File: src/rtl/vector_loader.sv
// vector_loader: UART-fed loader for NVEC byte vectors of NBytes each.
// A byte below NVEC selects a vector and starts a load of NBytes data bytes into that
// vector's BRAM write port; any other byte is reported as a processor command and the
// block waits for `done`. A receive timeout aborts a stalled load with an error pulse.
//
// Ports:
//   clk          - clock
//   reset        - synchronous active-high reset (also resets the serial receiver)
//   uart_rx      - serial receive line (8N1, idle high)
//   done         - processor finished the current command
//   bram_we      - one-hot single-cycle write strobe, one bit per vector BRAM
//   bram_byte    - write data (holds when no strobe)
//   bram_addr    - write address (holds when no strobe)
//   result       - command code, valid with result_valid
//   result_valid - one-cycle command strobe
//   vec_ready    - vector k fully loaded
//   busy         - FSM not idle
//   error        - one-cycle pulse on load timeout
module vector_loader #(
    parameter int unsigned NBytes       = 1024,
    parameter int unsigned NVEC         = 2,
    parameter int unsigned CLKS_PER_BIT = 100,
    parameter int unsigned TIMEOUT      = 1_000_000,
    parameter int unsigned AW           = (NBytes > 1) ? $clog2(NBytes) : 1
) (
    input  logic            clk,
    input  logic            reset,
    input  logic            uart_rx,
    input  logic            done,
    output logic [NVEC-1:0] bram_we,
    output logic [7:0]      bram_byte,
    output logic [AW-1:0]   bram_addr,
    output logic [3:0]      result,
    output logic            result_valid,
    output logic [NVEC-1:0] vec_ready,
    output logic            busy,
    output logic            error
);

    localparam int unsigned KW    = (NVEC > 1) ? $clog2(NVEC) : 1;
    localparam int unsigned TW    = (TIMEOUT > 0) ? $clog2(TIMEOUT + 1) : 1;
    localparam int unsigned CW    = $clog2(CLKS_PER_BIT + 1);
    localparam int unsigned RxMid = (CLKS_PER_BIT - 1) / 2;

    // ------------------------------------------------------------------
    // Serial receiver: two-flop synchroniser, mid-bit sampling, 8N1.
    // ------------------------------------------------------------------
    localparam logic [1:0] RxIdle  = 2'd0;
    localparam logic [1:0] RxStart = 2'd1;
    localparam logic [1:0] RxData  = 2'd2;
    localparam logic [1:0] RxStop  = 2'd3;

    logic          rx_meta_q, rx_sync_q;
    logic [1:0]    rx_st_q, rx_st_d;
    logic [CW-1:0] rx_cnt_q, rx_cnt_d;
    logic [2:0]    rx_bit_q, rx_bit_d;
    logic [7:0]    rx_shift_q, rx_shift_d;
    logic          rx_dv_q, rx_dv_d;
    logic [7:0]    rx_byte_q, rx_byte_d;

    always_comb begin
        rx_st_d    = rx_st_q;
        rx_cnt_d   = rx_cnt_q;
        rx_bit_d   = rx_bit_q;
        rx_shift_d = rx_shift_q;
        rx_dv_d    = 1'b0;
        rx_byte_d  = rx_byte_q;
        case (rx_st_q)
            RxIdle: begin
                rx_cnt_d = '0;
                rx_bit_d = '0;
                if (!rx_sync_q) rx_st_d = RxStart;
            end
            RxStart: begin
                if (rx_cnt_q == CW'(RxMid)) begin
                    rx_cnt_d = '0;
                    // A start bit that is gone by mid-bit was a glitch.
                    rx_st_d  = rx_sync_q ? RxIdle : RxData;
                end else begin
                    rx_cnt_d = rx_cnt_q + 1'b1;
                end
            end
            RxData: begin
                if (rx_cnt_q == CW'(CLKS_PER_BIT - 1)) begin
                    rx_cnt_d   = '0;
                    rx_shift_d = {rx_sync_q, rx_shift_q[7:1]};
                    if (rx_bit_q == 3'd7) rx_st_d = RxStop;
                    else                  rx_bit_d = rx_bit_q + 1'b1;
                end else begin
                    rx_cnt_d = rx_cnt_q + 1'b1;
                end
            end
            default: begin
                if (rx_cnt_q == CW'(CLKS_PER_BIT - 1)) begin
                    rx_cnt_d = '0;
                    rx_st_d  = RxIdle;
                    // Frames with a bad stop bit are dropped.
                    if (rx_sync_q) begin
                        rx_dv_d   = 1'b1;
                        rx_byte_d = rx_shift_q;
                    end
                end else begin
                    rx_cnt_d = rx_cnt_q + 1'b1;
                end
            end
        endcase
    end

    always_ff @(posedge clk) begin
        if (reset) begin
            rx_meta_q  <= 1'b1;
            rx_sync_q  <= 1'b1;
            rx_st_q    <= RxIdle;
            rx_cnt_q   <= '0;
            rx_bit_q   <= '0;
            rx_shift_q <= '0;
            rx_dv_q    <= 1'b0;
            rx_byte_q  <= '0;
        end else begin
            rx_meta_q  <= uart_rx;
            rx_sync_q  <= rx_meta_q;
            rx_st_q    <= rx_st_d;
            rx_cnt_q   <= rx_cnt_d;
            rx_bit_q   <= rx_bit_d;
            rx_shift_q <= rx_shift_d;
            rx_dv_q    <= rx_dv_d;
            rx_byte_q  <= rx_byte_d;
        end
    end

    // ------------------------------------------------------------------
    // Loader / command FSM
    // ------------------------------------------------------------------
    localparam logic [1:0] StIdle = 2'd0;
    localparam logic [1:0] StLoad = 2'd1;
    localparam logic [1:0] StComm = 2'd2;

    logic [1:0]      state_q, state_d;
    logic [KW-1:0]   k_q, k_d;
    logic [AW-1:0]   addr_q, addr_d;
    logic [TW-1:0]   tcnt_q, tcnt_d;
    logic [NVEC-1:0] we_q, we_d;
    logic [7:0]      byte_q, byte_d;
    logic [AW-1:0]   baddr_q, baddr_d;
    logic [3:0]      result_q, result_d;
    logic            rv_q, rv_d;
    logic [NVEC-1:0] ready_q, ready_d;
    logic            busy_q;
    logic            err_q, err_d;

    always_comb begin
        state_d  = state_q;
        k_d      = k_q;
        addr_d   = addr_q;
        tcnt_d   = tcnt_q;
        we_d     = '0;
        byte_d   = byte_q;
        baddr_d  = baddr_q;
        result_d = result_q;
        rv_d     = 1'b0;
        ready_d  = ready_q;
        err_d    = 1'b0;
        case (state_q)
            StIdle: begin
                if (rx_dv_q) begin
                    if (32'(rx_byte_q) < NVEC) begin
                        k_d     = rx_byte_q[KW-1:0];
                        addr_d  = '0;
                        tcnt_d  = '0;
                        state_d = StLoad;
                        for (int i = 0; i < int'(NVEC); i++) begin
                            if (rx_byte_q == 8'(i)) ready_d[i] = 1'b0;
                        end
                    end else begin
                        result_d = rx_byte_q[3:0];
                        rv_d     = 1'b1;
                        state_d  = StComm;
                    end
                end
            end
            StLoad: begin
                // A byte arriving on the cycle the counter hits TIMEOUT wins.
                if (rx_dv_q) begin
                    for (int i = 0; i < int'(NVEC); i++) begin
                        if (k_q == KW'(i)) we_d[i] = 1'b1;
                    end
                    byte_d  = rx_byte_q;
                    baddr_d = addr_q;
                    if (addr_q == AW'(NBytes - 1)) begin
                        for (int i = 0; i < int'(NVEC); i++) begin
                            if (k_q == KW'(i)) ready_d[i] = 1'b1;
                        end
                        state_d = StIdle;
                    end else begin
                        addr_d = addr_q + 1'b1;
                        tcnt_d = '0;
                    end
                end else if (TIMEOUT != 0) begin
                    if (tcnt_q == TW'(TIMEOUT)) begin
                        err_d   = 1'b1;
                        state_d = StIdle;
                    end else begin
                        tcnt_d = tcnt_q + 1'b1;
                    end
                end
            end
            StComm: begin
                if (done) state_d = StIdle;
            end
            default: state_d = StIdle;
        endcase
    end

    always_ff @(posedge clk) begin
        if (reset) begin
            state_q  <= StIdle;
            k_q      <= '0;
            addr_q   <= '0;
            tcnt_q   <= '0;
            we_q     <= '0;
            byte_q   <= '0;
            baddr_q  <= '0;
            result_q <= '0;
            rv_q     <= 1'b0;
            ready_q  <= '0;
            busy_q   <= 1'b0;
            err_q    <= 1'b0;
        end else begin
            state_q  <= state_d;
            k_q      <= k_d;
            addr_q   <= addr_d;
            tcnt_q   <= tcnt_d;
            we_q     <= we_d;
            byte_q   <= byte_d;
            baddr_q  <= baddr_d;
            result_q <= result_d;
            rv_q     <= rv_d;
            ready_q  <= ready_d;
            busy_q   <= (state_d != StIdle);
            err_q    <= err_d;
        end
    end

    assign bram_we      = we_q;
    assign bram_byte    = byte_q;
    assign bram_addr    = baddr_q;
    assign result       = result_q;
    assign result_valid = rv_q;
    assign vec_ready    = ready_q;
    assign busy         = busy_q;
    assign error        = err_q;

endmodule

File: config.mk
export PLATFORM = asap7
export DESIGN_NAME = vector_loader
export DESIGN_NICKNAME = d
export VERILOG_FILES = /design/src/rtl/vector_loader.sv
export SDC_FILE = /design/constraint.sdc
export NUM_CORES = 1
export LEC_CHECK = 0
export BUFFER_PORTS_ARGS = -buffer_cell BUFx4_ASAP7_75t_R
export CAP_MARGIN = 10
export CORE_ASPECT_RATIO = 1.4
export CORE_MARGIN = 2
export CORE_UTILIZATION = 60
export CORNER = BC
export CTS_CLUSTER_DIAMETER = 10
export DETAILED_ROUTE_END_ITERATION = 6
export PLACE_DENSITY = 0.87
export REMOVE_ABC_BUFFERS = 1
export SLEW_MARGIN = 20
export SYNTH_ARGS = -nofsm -noshare
export SYNTH_HDL_FRONTEND = slang
export SYNTH_SLANG_ARGS = --single-unit
File: constraint.sdc
# times in ps, capacitances in fF
create_clock -name clk -period 280 [get_ports clk]
set_input_delay 0 -clock clk [delete_from_list [all_inputs] [get_ports clk]]
set_output_delay 0 -clock clk [all_outputs]
set_load 2 [all_outputs]
File: asap7_excerpts/config.mk
# Excerpt of asap7/config.mk
# The design's config.mk overrides what is set with ?=.
export DONT_USE_CELLS          = *x1p*_ASAP7* *xp*_ASAP7*
export DONT_USE_CELLS          += SDF* ICG*
export IO_PLACER_H             ?= M4
export IO_PLACER_V             ?= M5
export PLACE_DENSITY ?= 0.60
export MIN_ROUTING_LAYER       ?= M2
export MIN_CLK_ROUTING_LAYER   ?= M4
export MAX_ROUTING_LAYER       ?= M7
File: asap7_excerpts/tech.lef
# Excerpt of asap7/lef/asap7_tech_1x_201209.lef
LAYER M1
  TYPE ROUTING ;
  DIRECTION VERTICAL ;
  PITCH 0.036 ;
  WIDTH 0.018 ;
END M1
LAYER M2
  TYPE ROUTING ;
  DIRECTION HORIZONTAL ;
  WIDTH 0.018 ;
  PITCH 0.045 0.036 ;
END M2
LAYER M3
  TYPE ROUTING ;
  DIRECTION VERTICAL ;
  PITCH 0.036 ;
  WIDTH 0.018 ;
END M3
LAYER M4
  TYPE ROUTING ;
  DIRECTION HORIZONTAL ;
  PITCH 0.048 ;
  WIDTH 0.024 ;
END M4
LAYER M5
  TYPE ROUTING ;
  DIRECTION VERTICAL ;
  PITCH 0.048 ;
  WIDTH 0.024 ;
END M5
LAYER M6
  TYPE ROUTING ;
  DIRECTION HORIZONTAL ;
  PITCH 0.064 ;
  WIDTH 0.032 ;
END M6
LAYER M7
  TYPE ROUTING ;
  DIRECTION VERTICAL ;
  PITCH 0.064 ;
  WIDTH 0.032 ;
  TYPE ROUTING ;
  DIRECTION VERTICAL ;
END M7
# Excerpt of asap7/lef/asap7sc7p5t_28_R_1x_220121a.lef
SITE asap7sc7p5t
  CLASS CORE ;
  SIZE 0.054 BY 0.270 ;
END asap7sc7p5t
File: asap7_excerpts/setRC.tcl
# Excerpt of asap7/setRC.tcl
# Resistance in kohm and capacitance in fF, per um of wire. Final timing uses extracted values instead.
set_layer_rc -layer M2 -resistance 4.62311E-02 -capacitance 1.84542E-01
set_layer_rc -layer M3 -resistance 3.63251E-02 -capacitance 1.53955E-01
set_layer_rc -layer M4 -resistance 2.03083E-02 -capacitance 1.89434E-01
set_layer_rc -layer M5 -resistance 1.93005E-02 -capacitance 1.71593E-01
set_layer_rc -layer M6 -resistance 1.18619E-02 -capacitance 1.76146E-01
set_layer_rc -layer M7 -resistance 1.25311E-02 -capacitance 1.47030E-01
set_wire_rc -signal -resistance 3.23151E-02 -capacitance 1.73323E-01
set_wire_rc -clock -resistance 5.13971E-02 -capacitance 1.44549E-01
File: asap7_excerpts/cells.lib
/* Parts of the Liberty data used for synthesis and timing (excerpt, values as in the source).
   Cells: for some kinds of gate, the type with the most instances after synthesis of run 1. It also
   covers part of the worst setup path after synthesis of run 1. Some of that path's arcs have their
   delay table, in full. All files have the units and conditions of the first. Everything else is
   left out. */
/* asap7/lib/NLDM/asap7sc7p5t_AO_RVT_FF_nldm_211120.lib.gz */
library (asap7sc7p5t_AO_RVT_FF_nldm_211120) {
  delay_model : table_lookup;
  capacitive_load_unit (1,ff);
  leakage_power_unit : "1pW";
  time_unit : "1ps";
  voltage_unit : "1V";
  nom_temperature : 0;
  nom_voltage : 0.77;
  operating_conditions (PVT_0P77V_0C) {
    process : 1;
    temperature : 0;
    voltage : 0.77;
  }
  lu_table_template (delay_template_7x7_x1) {
    variable_1 : input_net_transition;
    variable_2 : total_output_net_capacitance;
  }
  cell (AOI21x1_ASAP7_75t_R) {
    area : 0.11664;
    pin (Y) {
      direction : output;
      function : "(!A1 * !B) + (!A2 * !B)";
      timing () {
        related_pin : "A1";
        timing_sense : negative_unate;
        timing_type : combinational;
        cell_rise (delay_template_7x7_x1) {
          index_1 ("5, 10, 20, 40, 80, 160, 320");
          index_2 ("0.36, 0.72, 1.44, 2.88, 5.76, 11.52, 23.04");
          values ( \
            "5.96814, 7.00437, 8.97875, 12.7661, 20.1556, 34.7842, 63.9627", \
            "6.90835, 8.06032, 10.0689, 13.8955, 21.3279, 36.0135, 65.1987", \
            "8.19471, 9.52115, 11.8893, 16.1288, 23.6446, 38.3999, 67.5834", \
            "10.0914, 11.7436, 14.5985, 19.5889, 28.0893, 42.9824, 72.2318", \
            "12.8026, 14.9031, 18.5292, 24.7752, 35.0048, 51.9836, 82.2085", \
            "16.9301, 19.694, 24.4606, 32.3027, 45.0723, 65.3918, 100.019", \
            "23.0616, 26.7893, 33.0203, 43.1364, 59.5542, 85.3671, 126.967" \
          );
        }
      }
    }
    pin (A1) {
      direction : input;
      capacitance : 1.23979;
      rise_capacitance : 1.22328;
      fall_capacitance : 1.23979;
    }
    pin (A2) {
      direction : input;
      capacitance : 1.08977;
      rise_capacitance : 1.08884;
      fall_capacitance : 1.08977;
    }
    pin (B) {
      direction : input;
      capacitance : 1.24162;
      rise_capacitance : 1.24162;
      fall_capacitance : 1.23913;
    }
  }
}
/* asap7/lib/NLDM/asap7sc7p5t_INVBUF_RVT_FF_nldm_220122.lib.gz */
library (asap7sc7p5t_INVBUF_RVT_FF_nldm_211120) {
  lu_table_template (delay_template_7x7_x1) {
    variable_1 : input_net_transition;
    variable_2 : total_output_net_capacitance;
  }
  cell (BUFx6f_ASAP7_75t_R) {
    area : 0.1458;
    pin (Y) {
      direction : output;
      function : "A";
      timing () {
        related_pin : "A";
        timing_sense : positive_unate;
        timing_type : combinational;
        cell_rise (delay_template_7x7_x1) {
          index_1 ("5, 10, 20, 40, 80, 160, 320");
          index_2 ("2.88, 5.76, 11.52, 23.04, 46.08, 92.16, 184.32");
          values ( \
            "11.1796, 12.8783, 15.8158, 21.211, 31.6714, 52.4367, 93.878", \
            "12.7552, 14.4453, 17.3573, 22.7503, 33.1754, 54.0266, 95.4381", \
            "15.2904, 17.0001, 19.9247, 25.3504, 35.7968, 56.5456, 97.9057", \
            "18.7636, 20.5212, 23.5191, 28.9429, 39.4394, 60.216, 101.649", \
            "23.2679, 25.1298, 28.2278, 33.6601, 44.03, 64.9119, 106.453", \
            "28.7549, 30.8306, 34.1025, 39.6278, 50.11, 70.8639, 112.367", \
            "34.8474, 37.2272, 40.9109, 46.8083, 57.3144, 77.7961, 119.399" \
          );
        }
      }
    }
    pin (A) {
      direction : input;
      capacitance : 1.33316;
      rise_capacitance : 1.33316;
      fall_capacitance : 1.32962;
    }
  }
  cell (INVx1_ASAP7_75t_R) {
    area : 0.04374;
    leakage_power () {
      value : 32.6162;
    }
    pin (Y) {
      direction : output;
      function : "!A";
    }
    pin (A) {
      direction : input;
      capacitance : 0.683716;
      rise_capacitance : 0.683678;
      fall_capacitance : 0.683716;
    }
  }
}
/* asap7/lib/NLDM/asap7sc7p5t_OA_RVT_FF_nldm_211120.lib.gz */
library (asap7sc7p5t_OA_RVT_FF_nldm_211120) {
  cell (OA211x2_ASAP7_75t_R) {
    area : 0.11664;
    leakage_power () {
      value : 109.87;
    }
    pin (Y) {
      direction : output;
      function : "(A1 * B * C) + (A2 * B * C)";
    }
    pin (A1) {
      direction : input;
      capacitance : 0.541166;
      rise_capacitance : 0.536639;
      fall_capacitance : 0.541166;
    }
    pin (A2) {
      direction : input;
      capacitance : 0.570419;
      rise_capacitance : 0.570067;
      fall_capacitance : 0.570419;
    }
    pin (B) {
      direction : input;
      capacitance : 0.437017;
      rise_capacitance : 0.437017;
      fall_capacitance : 0.430291;
    }
    pin (C) {
      direction : input;
      capacitance : 0.447261;
      rise_capacitance : 0.447261;
      fall_capacitance : 0.439142;
    }
  }
}
/* asap7/lib/NLDM/asap7sc7p5t_SIMPLE_RVT_FF_nldm_211120.lib.gz */
library (asap7sc7p5t_SIMPLE_RVT_FF_nldm_250407) {
  cell (NAND2x1_ASAP7_75t_R) {
    area : 0.08748;
    cell_leakage_power : 73.0228;
    leakage_power () {
      value : 73.0228;
    }
    pin (Y) {
      direction : output;
      function : "(!A) + (!B)";
    }
    pin (A) {
      direction : input;
      capacitance : 1.07898;
      rise_capacitance : 1.07898;
      fall_capacitance : 1.04531;
    }
    pin (B) {
      direction : input;
      capacitance : 1.08055;
      rise_capacitance : 1.07894;
      fall_capacitance : 1.08055;
    }
  }
  cell (OR3x1_ASAP7_75t_R) {
    area : 0.08748;
    cell_leakage_power : 72.8067;
    leakage_power () {
      value : 72.8067;
    }
    pin (Y) {
      direction : output;
      function : "(A) + (B) + (C)";
    }
    pin (A) {
      direction : input;
      capacitance : 0.653695;
      rise_capacitance : 0.653695;
      fall_capacitance : 0.652467;
    }
    pin (B) {
      direction : input;
      capacitance : 0.613187;
      rise_capacitance : 0.60146;
      fall_capacitance : 0.613187;
    }
    pin (C) {
      direction : input;
      capacitance : 0.646268;
      rise_capacitance : 0.633163;
      fall_capacitance : 0.646268;
    }
  }
}
/* asap7/lib/NLDM/asap7sc7p5t_SEQ_RVT_FF_nldm_220123.lib */
library (asap7sc7p5t_SEQ_RVT_FF_nldm_220123) {
  cell (DFFHQNx1_ASAP7_75t_R) {
    area : 0.2916;
    leakage_power () {
      value : 150.698;
    }
    pin (QN) {
      direction : output;
      function : "IQN";
    }
    pin (CLK) {
      direction : input;
      capacitance : 0.52201;
      rise_capacitance : 0.517449;
      fall_capacitance : 0.52201;
    }
    pin (D) {
      direction : input;
      capacitance : 0.62135;
      rise_capacitance : 0.62135;
      fall_capacitance : 0.619256;
    }
    ff (IQN,IQNN) {
      clocked_on : "CLK";
      next_state : "!D";
    }
  }
}
# --- Yosys cells after proc, flatten, opt, wreduce, memory -nomap -nowiden ---
# Cells that the tools add are included.
# W data, S select, Z words.
op_classes:
  reduce_logical: 23
  magnitude_cmp: 1
  add_sub_neg: 4
  n_mux: 45
  bitwise_logic: 6
  n_eq_ne: 26
op_table:
  columns: ["cell", "count"]
  rows:
  - ["$mux W20", 5]
  - ["$mux W10", 4]
  - ["$pmux W20 S2", 1]
  - ["$mux W2", 16]
  - ["$ne A2 B2 Y1 const B", 14]
  - ["$add A20 B1 Y20 const B", 1]
  - ["$eq A20 B20 Y1 const B", 1]
  - ["$pmux W10 S2", 1]
  - ["$reduce_and A5 Y1", 3]
  - ["$mux W7", 2]
  - ["$pmux W7 S2", 1]
  - ["$reduce_and A7 Y1", 2]
  - ["$pmux W2 S3", 2]
  - ["$reduce_and A3 Y1", 4]
  - ["$reduce_or A3 Y1", 4]
  - ["$add A10 B1 Y10 const B", 1]
  - ["$eq A10 B10 Y1 const B", 1]
  - ["$mux W1", 9]
  - ["$eq A8 B1 Y1 const B", 1]
  - ["$logic_not A8 Y1", 1]
  - ["$lt A8 B2 Y1 const B", 1]
  - ["$add A7 B1 Y7 const B", 1]
  - ["$eq A7 B6 Y1 const B", 1]
  - ["$eq A7 B7 Y1 const B", 1]
  - ["other kinds (14)", 27]
totals:
  reg_bits: 93
  out_inout_bits: 29

# --- Logic depth before layout (Yosys ltp) ---
# Gate-level depths: netlist of run 1.
logic_depth:
  depth_word: 5
  depth_mapped: 8

# --- Least setup slack after synthesis of run 1 ---
# OpenSTA, ideal clock, no wires.
synth_path:
  path_kind: "register -> register"
  start: "register addr_q[1]"
  end: "register tcnt_q[13]"
  setup_slack_ps: 51.6
  arrival_time_ps: 213.5
  stages_incl_launch_ff: 9
  t_required_ps: 265.1
  cell_sequence: "DFFHQNx1 -> BUFx6f -> OR3x2 -> OR5x2 -> AOI21x1 -> BUFx6f -> AO211x2 -> XOR2x1 -> AND2x4"
synth_via:
  elab_chain_len: 3
synth_lines:
  columns: ["element", "line_no", "source"]
  rows:
  - ["start, declared", "140", "logic [AW-1:0] addr_q, addr_d;"]
  - ["start signal, assigned", "231", "addr_q <= addr_d;"]
  - ["$eq A10 B10 Y1", "189", "if (addr_q == AW'(NBytes - 1)) begin"]
  - ["$ne A3 B3 Y1 (no source line)", null, null]
  - ["$reduce_and A5 Y1 (no source line)", null, null]
  - ["end signal, assigned", "232", "tcnt_q <= tcnt_d;"]
  - ["end, declared", "141", "logic [TW-1:0] tcnt_q, tcnt_d;"]
# No other way between the ends.
# A chain may end at the register's enable or synchronous reset.

# --- Worst setup path in the final report of run 1 ---
layout_path:
  start: "register addr_q[0]"
  end: "register tcnt_q[5]"
# The elaborated chain is that of the path after synthesis.

# --- Cells and area after synthesis of run 1, for the excerpt's cell types ---
synth_cells_by_type:
  columns: ["lib_cell", "count", "total_area_um2"]
  rows:
  - ["DFFHQNx1", 93, 27.119]
  - ["INVx1", 70, 3.062]
  - ["NAND2x1", 58, 5.074]
  - ["OA211x2", 41, 4.782]
  - ["OR3x1", 24, 2.100]
  - ["AOI21x1", 17, 1.983]
  - ["BUFx6f", 3, 0.437]
  - ["other types (33)", 181, 18.487]
  - ["total", 487, 63.044]

# --- Worst setup path after synthesis of run 1, arc by arc ---
# OpenSTA, ideal clock, no wires.
synth_launch:
  path_kind: "register -> register"
  launch_clk_at_ps: 0.0
synth_arcs:
  columns: ["lib_cell", "arc", "edge_in_out", "input_transition_ps", "fanout", "load_cap_fF", "arc_delay_ps"]
  rows:
  - ["DFFHQNx1", "CLK->QN", "rise->fall", 0.0, 1, 1.33, 33.7]
  - ["BUFx6f", "A->Y", "fall->fall", 16.7, 6, 5.19, 16.7]
  - ["OR3x2", "B->Y", "fall->fall", 8.1, 6, 3.94, 29.2]
  - ["OR5x2", "D->Y", "fall->fall", 16.8, 5, 4.48, 47.1]
  - ["AOI21x1", "A1->Y", "fall->rise", 22.3, 2, 1.97, 13.8]
  - ["BUFx6f", "A->Y", "rise->rise", 17.8, 10, 8.87, 18.0]
  - ["AO211x2", "A2->Y", "rise->rise", 12.5, 2, 2.31, 23.3]
  - ["XOR2x1", "B->Y", "rise->rise", 12.4, 1, 1.09, 16.2]
  - ["AND2x4", "B->Y", "rise->rise", 17.2, 1, 0.62, 15.4]
synth_path_end:
  arrival_time_ps: 213.5
  t_required_ps: 265.1
  setup_slack_ps: 51.6

==> results of run 1 <==
[area by class of cell]
type,instances,area [um2]
Fill cell,525,32.2
Multi-Input combinational cell,301,30.9
Sequential cell,93,27.1
Timing Repair Buffer,44,4.20
Inverter,70,3.06
Tap cell,88,2.57
Clock buffer,13,1.62
Clock inverter,3,0.306
[through the flow]
stage | total power, mW | instances
after floorplan | 0.526 | 464
after global placement | 0.533 | 588
after detailed placement | 0.533 | 588
after CTS | 0.847 | 612
after global routing | 0.864 | 612
final | 0.844 | 612
[sequential cells by signal, indices dropped and copies added (netlist names), 2 cells and up]
signal	flops
addr_q	10
bram_addr	10
bram_byte	8
bram_we	2
result	4
rx_bit_q	3
rx_byte_q	8
rx_cnt_q	7
rx_shift_q	8
rx_st_q	2
state_q	2
tcnt_q	20
vec_ready	2
[how the worst max path moves through the flow]
stage / cells past startpoint / startpoint / end
2_1_floorplan: 6 / state_q[0] / tcnt_q[12]
3_3_place_gp: 6 / addr_q[0] / tcnt_q[13]
3_5_place_dp: 6 / addr_q[0] / tcnt_q[5]
4_1_cts: 6 / addr_q[0] / tcnt_q[5]
5_1_grt: 6 / addr_q[0] / tcnt_q[5]
6_report: 6 / addr_q[0] / tcnt_q[5]
[what timing repair did]
| action | in CTS | in global routing |
|---|---|---|
| setup buffers | 0 | 0 |
| hold buffers | 8 | 0 |
| hold endpoints to repair | 25 | 0 |
[Yosys cell counts (2+ instances only)]
cell type	count	share of area, %
AND4x1	11	1.8
AO32x1	2	0.37
NOR2x1	15	2.1
AO221x1	3	0.69
AOI211x1	4	1.1
BUFx6f	3	0.69
AOI21x1	17	3.1
AND2x4	4	0.93
OR2x2	16	2.2
AO21x1	23	3.2
DFFHQNx1	93	43
OR5x1	3	0.56
OAI21x1	11	2.0
AND2x2	13	1.8
INVx1	70	4.9
OR3x1	24	3.3
AND3x2	6	0.97
AND3x1	18	2.5
AO21x2	2	0.32
XOR2x1	2	0.56
OR4x1	10	1.6
OA211x2	41	7.6
BUFx2	18	2.1
OA21x2	5	0.81
NAND2x1	58	8.0
[cell families (layout without fill, tap and decap cells)]
group | after synthesis | count (layout) | share of synthesized area (%)
AOI/OAI and AO/OA | 113 | 113 | 20.9
and+or+nand+nor | 183 | 183 | 26.8
xor gates and xnor gates | 5 | 5 | 1.34
DFF | 93 | 93 | 43.0
buffers and inverters | 93 | 130 | 7.96
[layer usage]
layer	wire length (um)	up-vias	track usage, %	part of all wire, %
M4	80	30	1.82	7.4
M1	-	1713	-	-
M3	612	215	14.7	57
M5	17	0	1.68	1.6
M6	0	0	0	0
M7	0	-	0	0
M2	370	2281	13.2	34
[power breakdown]
part | internal [mW] | switching, mW | leakage, nW
logic | 0.00553 | 0.0109 | 29.3
registers | 0.497 | 0.00108 | 15.3
clock network | 0.151 | 0.179 | 1.56
[critical path: stages, from the launching register on]
cell and delay, ps:
DFFHQNx1 50, OR3x2 36, OR5x2 48, AOI21x1 37, AO21x1 27, OR2x2 18, AND3x2 20
==> impl_results.html, run 1 <==
<table>
<tr><th>Metric</th><th>Value</th></tr>
<tr><th colspan="2">Setup path</th></tr>
<tr><td>Maximum fanout along the worst path</td><td>11</td></tr>
<tr><td>Critical Path RT</td><td>roughly 320 ps</td></tr>
<tr><td>Data arrival time of the worst path</td><td>288 ps</td></tr>
<tr><td>Worst R2R Start</td><td>addr_q[0]</td></tr>
<tr><td>Worst Setup Start Kind</td><td>flop</td></tr>
<tr><td>Reg2reg path depth</td><td>6</td></tr>
<tr><td>Kind of end point of the critical path</td><td>flop</td></tr>
<tr><td>Slack of the worst reg-to-reg path</td><td>~32 ps</td></tr>
<tr><td>Crit Path Class</td><td>flop to flop</td></tr>
<tr><td>R2r endpoint</td><td>tcnt_q[5]</td></tr>
<tr><th colspan="2">Placement</th></tr>
<tr><td>Gp weighted congestion</td><td>0.577</td></tr>
<tr><td>Placed wire-length estimate after detailed placement</td><td>between 700 and 800 um</td></tr>
<tr><td>Post-place instance area</td><td>67.3 um2</td></tr>
<tr><td>Number of I/O port buffers</td><td>32</td></tr>
<tr><td>Worst slack after detailed placement</td><td>32.4 ps</td></tr>
<tr><th colspan="2">Finish</th></tr>
<tr><td>Share of layout cells above drive strength 1</td><td>between 20% and 30%</td></tr>
<tr><td>Commonest non-fill, non-tap cell in the layout</td><td>DFFHQNx1</td></tr>
<tr><td># diodes</td><td>0</td></tr>
<tr><td>Final std cell area, no fill</td><td>69.8 um2</td></tr>
<tr><td>Final core utilization</td><td>a little under 70%</td></tr>
<tr><td>P&amp;R area growth vs syn</td><td>10.7%</td></tr>
<tr><td>Top library cells by usage in the layout, fill and taps aside</td><td>DFFHQNx1, INVx1, NAND2x1, OA211x2, BUFx4</td></tr>
<tr><td>Nets@finish</td><td>between 500 and 600</td></tr>
<tr><th colspan="2">STA</th></tr>
<tr><td>Upper clock frequency limit</td><td>about 4000 MHz</td></tr>
<tr><td>Period minus WS final</td><td>approximately 250 ps</td></tr>
<tr><td>Final Setup Violations</td><td>0</td></tr>
<tr><td>Slew Viols, Final</td><td>0</td></tr>
<tr><td>Skew final</td><td>around 4.2 ps</td></tr>
<tr><td>Final Hold Fails</td><td>0</td></tr>
<tr><td>Final-layout setup total negative slack</td><td>0 ps</td></tr>
<tr><td>Post-Route Hold Slack</td><td>between 2 and 3 ps</td></tr>
<tr><td>Normalized max-slew margin</td><td>a little over two thirds</td></tr>
<tr><td>Setup ws final</td><td>32.1 ps</td></tr>
<tr><td>Transition time at the pin with the least slew margin</td><td>97.1 ps</td></tr>
<tr><td>Portion of the clock cycle consumed by the worst path in the final layout</td><td>88.5%</td></tr>
<tr><td>Unrepaired setup endpoints after global routing</td><td>false</td></tr>
<tr><th colspan="2">Logic synthesis</th></tr>
<tr><td>Dominant register cell in the synthesized netlist</td><td>DFFHQNx1</td></tr>
<tr><td>Number of storage elements in the synthesis netlist</td><td>between 90 and 100</td></tr>
<tr><td>Sequential share of the synthesized area</td><td>between 40% and 50%</td></tr>
<tr><td>Area of the mapped netlist</td><td>roughly 63 um2</td></tr>
<tr><td>Mean Syn Cell Area</td><td>0.129 um2</td></tr>
<tr><td>Async S/R FF share, synth</td><td>0%</td></tr>
<tr><td>Count of yosys warnings during synthesis</td><td>1</td></tr>
<tr><td>Yosys cell types</td><td>40</td></tr>
<tr><td>Cell count after synthesis</td><td>between 400 and 500</td></tr>
<tr><th colspan="2">Power and ir drop</th></tr>
<tr><td>Power density relative to cell area</td><td>12100 nW/um2</td></tr>
<tr><td>Reported leakage power</td><td>46.1 nW</td></tr>
<tr><td>Largest vdd supply drop</td><td>~3.5 mV</td></tr>
<tr><th colspan="2">Global route</th></tr>
<tr><td>Total gr overflow</td><td>0</td></tr>
<tr><td>Pin count of the biggest net entering global routing</td><td>56</td></tr>
<tr><td>GRT Util Overall</td><td>between 6 and 7%</td></tr>
<tr><td>Wire length of the first global-routing pass</td><td>about 1800 um</td></tr>
<tr><td>Via count of the first global-routing pass</td><td>around 4000</td></tr>
<tr><th colspan="2">Detailed routing</th></tr>
<tr><td>Number of nets still failing antenna checks after routing</td><td>0</td></tr>
<tr><td>Detailed-route wire length per cell</td><td>between 1.5 and 2 um</td></tr>
<tr><td>Initial DRC count</td><td>between 150 and 200</td></tr>
<tr><td>Overall via count from detail_route</td><td>between 4000 and 5000</td></tr>
<tr><td>Routed via count divided by cell count</td><td>6.93</td></tr>
<tr><td>Count of TritonRoute iterations in the first routing pass</td><td>4</td></tr>
<tr><td>Residual DRC</td><td>0</td></tr>
<tr><td>Routed WL</td><td>between 1000 and 1500 um</td></tr>
<tr><th colspan="2">CTS</th></tr>
<tr><td>Root Driver</td><td>BUFx4</td></tr>
<tr><td>Worst-case clock buffer depth</td><td>2</td></tr>
<tr><td>Clock transition time at the flip-flop clock pins of the worst setup and hold paths</td><td>21 ps</td></tr>
<tr><td>Clock latency of the later-clocked register in the worst-skew pair</td><td>between 40 and 50 ps</td></tr>
<tr><td>CTS tree</td><td>done</td></tr>
<tr><td>Clock sink total</td><td>slightly above 90</td></tr>
<tr><td>CTS-repair resized insts</td><td>0</td></tr>
<tr><td>Number of H-tree levels</td><td>3</td></tr>
<tr><td>Number of buffers inserted during clock tree synthesis</td><td>9</td></tr>
<tr><th colspan="2">Hold path</th></tr>
<tr><td>Sink of the worst hold path</td><td>bram_we[1]</td></tr>
<tr><td>Hold Crit Class</td><td>input port to flop</td></tr>
<tr><td>Number of cells on the worst hold path</td><td>5</td></tr>
<tr><td>Start point of the worst hold path</td><td>reset</td></tr>
<tr><th colspan="2">Floorplan</th></tr>
<tr><td>IO Count</td><td>33</td></tr>
<tr><td>Standard-cell rows</td><td>44</td></tr>
<tr><td>Std-Cell Core Area</td><td>about 100 um2</td></tr>
<tr><td>Horizontal die dimension</td><td>between 10 and 15 um</td></tr>
<tr><td>Die area</td><td>between 200 and 250 um2</td></tr>
<tr><td>DIE HEIGHT</td><td>~16 um</td></tr>
<tr><td>Effective utilization at floorplan</td><td>between 60% and 70%</td></tr>
<tr><th colspan="2">Flow run</th></tr>
<tr><td>Number of max-capacitance violations reported</td><td>0</td></tr>
<tr><th colspan="2">Outcome</th></tr>
<tr><td>Result of the run</td><td>completed</td></tr>
</table>
(Power assumes the default switching activity.)
==> inputs of run 2 (changes only) <==
--- a/config.mk
+++ b/config.mk
@@ -9,11 +9,11 @@
 export CAP_MARGIN = 10
 export CORE_ASPECT_RATIO = 1.4
 export CORE_MARGIN = 2
-export CORE_UTILIZATION = 60
+export CORE_UTILIZATION = 38
 export CORNER = BC
 export CTS_CLUSTER_DIAMETER = 10
 export DETAILED_ROUTE_END_ITERATION = 6
-export PLACE_DENSITY = 0.87
+export PLACE_DENSITY = 0.62
 export REMOVE_ABC_BUFFERS = 1
 export SLEW_MARGIN = 20
 export SYNTH_ARGS = -nofsm -noshare
==> constraint.sdc (replaced) <==
# times in ps, capacitances in fF
create_clock -name clk -period 235 [get_ports clk]
set_input_delay 0 -clock clk [delete_from_list [all_inputs] [get_ports clk]]
set_output_delay 0 -clock clk [all_outputs]
set_load 2 [all_outputs]
==> run 2 against run 1 <==
  * Die area up 40%
  * Highest routed layer unchanged
  * Sequential share of layout area down 1.6 points
  * Total power up 14%
  * Final cell count up 7.5%
  * Via count down 0.33%
==> impl_results.html, run 2 (synthesis gave the netlist of run 1 again) <==
<table>
<tr><th>Metric</th><th>Value</th></tr>
<tr><th colspan="2">Global route</th></tr>
<tr><td>Total gr overflow</td><td>0</td></tr>
<tr><td>GRT Util Overall</td><td>roughly 5%</td></tr>
<tr><td>M3 track utilization from global routing</td><td>a little over a tenth</td></tr>
<tr><td>Wire length of the first global-routing pass</td><td>between 1500 and 2000 um</td></tr>
<tr><td>Top Usage Layer GRT</td><td>M3</td></tr>
<tr><td>GRT M2 Usage</td><td>roughly 10%</td></tr>
<tr><td>Via count of the first global-routing pass</td><td>approximately 4000</td></tr>
<tr><td>Pin count of the biggest net entering global routing</td><td>36</td></tr>
<tr><td>Global routing M4 resource utilization</td><td>1.44%</td></tr>
<tr><th colspan="2">Floorplan</th></tr>
<tr><td>Horizontal die dimension</td><td>approximately 15 um</td></tr>
<tr><td>DIE HEIGHT</td><td>~19 um</td></tr>
<tr><td>IO Count</td><td>33</td></tr>
<tr><td>Effective utilization at floorplan</td><td>between 30 and 40%</td></tr>
<tr><td>Die area</td><td>between 200 and 300 um2</td></tr>
<tr><td>Standard-cell rows</td><td>55</td></tr>
<tr><td>Std-Cell Core Area</td><td>160 um2</td></tr>
<tr><th colspan="2">Power and ir drop</th></tr>
<tr><td>Fraction of power consumed by the clock network</td><td>36.5%</td></tr>
<tr><td>Reported leakage power</td><td>49.5 nW</td></tr>
<tr><td>Sequential Power Share</td><td>61.4%</td></tr>
<tr><td>Pint</td><td>roughly 0.73 mW</td></tr>
<tr><td>Largest vdd supply drop</td><td>just under 4 mV</td></tr>
<tr><td>Switching share of power</td><td>roughly 25%</td></tr>
<tr><td>Power density relative to cell area</td><td>between 10000 and 15000 nW/um2</td></tr>
<tr><td>Total Power Consumption</td><td>just under 1 mW</td></tr>
<tr><td>Combinational share of power</td><td>approximately 2.1%</td></tr>
<tr><td>Net switching power figure</td><td>0.238 mW</td></tr>
<tr><th colspan="2">Setup path</th></tr>
<tr><td>Data arrival time of the worst path</td><td>roughly 270 ps</td></tr>
<tr><td>Slowest library cell on the worst path</td><td>DFFHQNx1</td></tr>
<tr><td>Reg2reg path depth</td><td>6</td></tr>
<tr><td>Worst R2R Start</td><td>state_q[0]</td></tr>
<tr><td>Number of buffer and inverter stages on the critical path</td><td>2</td></tr>
<tr><td>R2r endpoint</td><td>tcnt_q[4]</td></tr>
<tr><td>Slack of the worst reg-to-reg path</td><td>approximately 8 ps</td></tr>
<tr><td>Kind of end point of the critical path</td><td>flop</td></tr>
<tr><td>CP Cell Sequence</td><td>INVx1, AND3x2, BUFx3, NAND2x1, AND3x1, AND3x2</td></tr>
<tr><td>Critical path's most frequent cell</td><td>AND3x2</td></tr>
<tr><td>Maximum fanout along the worst path</td><td>13</td></tr>
<tr><td>Gate family responsible for the most delay along the worst path</td><td>simple AND/OR/NAND/NOR gates</td></tr>
<tr><td>Critical Path RT</td><td>roughly 280 ps</td></tr>
<tr><td>Worst Setup Start Kind</td><td>flop</td></tr>
<tr><td>Delay contributed by the slowest stage of the critical path</td><td>approximately 55 ps</td></tr>
<tr><td>Crit Path Class</td><td>flop to flop</td></tr>
<tr><th colspan="2">Placement</th></tr>
<tr><td>Worst slack after detailed placement</td><td>roughly 7.4 ps</td></tr>
<tr><td>Placed wire-length estimate after detailed placement</td><td>869 um</td></tr>
<tr><td>Gp weighted congestion</td><td>~0.57</td></tr>
<tr><td>Number of I/O port buffers</td><td>32</td></tr>
<tr><th colspan="2">STA</th></tr>
<tr><td>Final-layout setup total negative slack</td><td>0 ps</td></tr>
<tr><td>Final Hold Fails</td><td>0</td></tr>
<tr><td>Upper clock frequency limit</td><td>approximately 4400 MHz</td></tr>
<tr><td>Normalized max-slew margin</td><td>about three quarters</td></tr>
<tr><td>Portion of the clock cycle consumed by the worst path in the final layout</td><td>between 90% and 100%</td></tr>
<tr><td>Skew final</td><td>around 4.1 ps</td></tr>
<tr><td>Final Setup Violations</td><td>0</td></tr>
<tr><td>Setup ws final</td><td>8.02 ps</td></tr>
<tr><td>Transition time at the pin with the least slew margin</td><td>between 70 and 80 ps</td></tr>
<tr><td>Slew Viols, Final</td><td>0</td></tr>
<tr><td>Period minus WS final</td><td>about 230 ps</td></tr>
<tr><td>Unrepaired setup endpoints after global routing</td><td>false</td></tr>
<tr><th colspan="2">Detailed routing</th></tr>
<tr><td>Residual DRC</td><td>0</td></tr>
<tr><td>Count of TritonRoute iterations in the first routing pass</td><td>4</td></tr>
<tr><td>Overall via count from detail_route</td><td>about 4200</td></tr>
<tr><td>Routed WL</td><td>about 1200 um</td></tr>
<tr><td>Detailed-route wire length per cell</td><td>about 1.8 um</td></tr>
<tr><td>Initial DRC count</td><td>89</td></tr>
<tr><td>Number of nets still failing antenna checks after routing</td><td>0</td></tr>
<tr><td>Routed via count divided by cell count</td><td>between 6 and 7</td></tr>
<tr><th colspan="2">CTS</th></tr>
<tr><td>Number of buffers inserted during clock tree synthesis</td><td>9</td></tr>
<tr><td>Number of H-tree levels</td><td>3</td></tr>
<tr><td>Clock sink total</td><td>93</td></tr>
<tr><td>Worst-case clock buffer depth</td><td>2</td></tr>
<tr><td>Post CTS Setup Buffer Count</td><td>0</td></tr>
<tr><td>CTS-repair resized insts</td><td>0</td></tr>
<tr><td>CTS tree</td><td>done</td></tr>
<tr><td>Clock transition time at the flip-flop clock pins of the worst setup and hold paths</td><td>22 ps</td></tr>
<tr><td>Clock latency of the later-clocked register in the worst-skew pair</td><td>about 50 ps</td></tr>
<tr><td>Root Driver</td><td>BUFx4</td></tr>
<tr><th colspan="2">Finish</th></tr>
<tr><td>Top library cells by usage in the layout, fill and taps aside</td><td>DFFHQNx1, INVx1, NAND2x1, OA211x2, BUFx4</td></tr>
<tr><td>Nets@finish</td><td>approximately 550</td></tr>
<tr><td>Filler instances</td><td>slightly above 800</td></tr>
<tr><td>Largest register FFs</td><td>20</td></tr>
<tr><td>Commonest non-fill, non-tap cell in the layout</td><td>DFFHQNx1</td></tr>
<tr><td>Final core utilization</td><td>between 40% and 50%</td></tr>
<tr><td># diodes</td><td>0</td></tr>
<tr><td>P&amp;R area growth vs syn</td><td>15.3%</td></tr>
<tr><td>Share of layout cells above drive strength 1</td><td>about a third</td></tr>
<tr><td>Largest reg by FF count</td><td>tcnt_q</td></tr>
<tr><th colspan="2">Flow run</th></tr>
<tr><td>Number of max-capacitance violations reported</td><td>0</td></tr>
<tr><th colspan="2">Hold path</th></tr>
<tr><td>Sink of the worst hold path</td><td>tcnt_q[17]</td></tr>
<tr><td>Number of cells on the worst hold path</td><td>4</td></tr>
<tr><td>Start point of the worst hold path</td><td>reset</td></tr>
<tr><td>Hold Crit Class</td><td>input port to flop</td></tr>
<tr><th colspan="2">Outcome</th></tr>
<tr><td>Result of the run</td><td>completed</td></tr>
</table>
==> run 2: cell types whose count changed in the layout (fill, tap and decap cells not counted) <==
| cell | delta |
|---|---|
| BUFx4f | +1 |
| INVx6 | +1 |
| BUFx24 | -1 |
| BUFx2 | -4 |
| INVx5 | -3 |
| CKINVDCx5p33 | +2 |
| INVx3 | +2 |
| BUFx3 | +26 |
==> run 2: layout make-up <==
cell class	count	area, um2	area share, %
well taps	110	3.21	4.41
clock buffers	11	1.15	1.58
multi-input cells	301	30.9	42.5
flip-flops and latches	93	27.1	37.3
repair buffers	68	6.33	8.71
inverters	70	3.06	4.21
clock inverters	5	0.904	1.24
==> run 2: repair_timing <==
action,in CTS,in global routing
hold buffers,6,0
endpoints found under the hold margin,18,0
setup endpoints to repair,0,0
==> run 2: per-layer routing <==
metal	vias up	wire [um]
M7	-	0
M6	0	0
M5	0	20
M4	34	54
M3	146	619
M2	2284	465
M1	1761	-
==> run 2: tightest hold or removal path, cell delays in order <==
cell and delay (ps):
BUFx2 10, BUFx4 16, BUFx3 29, AOI21x1 10
==> run 2: worst max-delay path by stage <==
stage / slack, ps / start / depth (start not counted) / endpoint
CTS: 10 / addr_q[2] / 6 / tcnt_q[5]
floorplan: -22 / state_q[0] / 6 / tcnt_q[12]
finish: 8 / state_q[0] / 6 / tcnt_q[4]
global placement: 10 / addr_q[2] / 6 / tcnt_q[5]
detailed placement: 7 / state_q[0] / 6 / tcnt_q[4]
global route: 2 / state_q[0] / 7 / tcnt_q[6]
==> run 2: power by group through the flow <==
stage               sequential [mW]  combinational, mW  clock (mW)
finish                        0.594             0.0204       0.353
floorplan                     0.618            0.00893           0
detailed placement            0.618             0.0185           0
global placement              0.618             0.0184           0
CTS                           0.594             0.0207       0.357
global route                  0.594             0.0215       0.375
==> run 2: per-stage QoR <==
stage                     std cells  hold slack [ps]  area [um2]
after floorplan                 464            -5.27        61.1
after global placement          636             22.7        70.2
after detailed placement        636             22.6        70.2
after CTS                       658             2.58        72.7
after global routing            658             2.61        72.7
final                           658             3.73        72.7
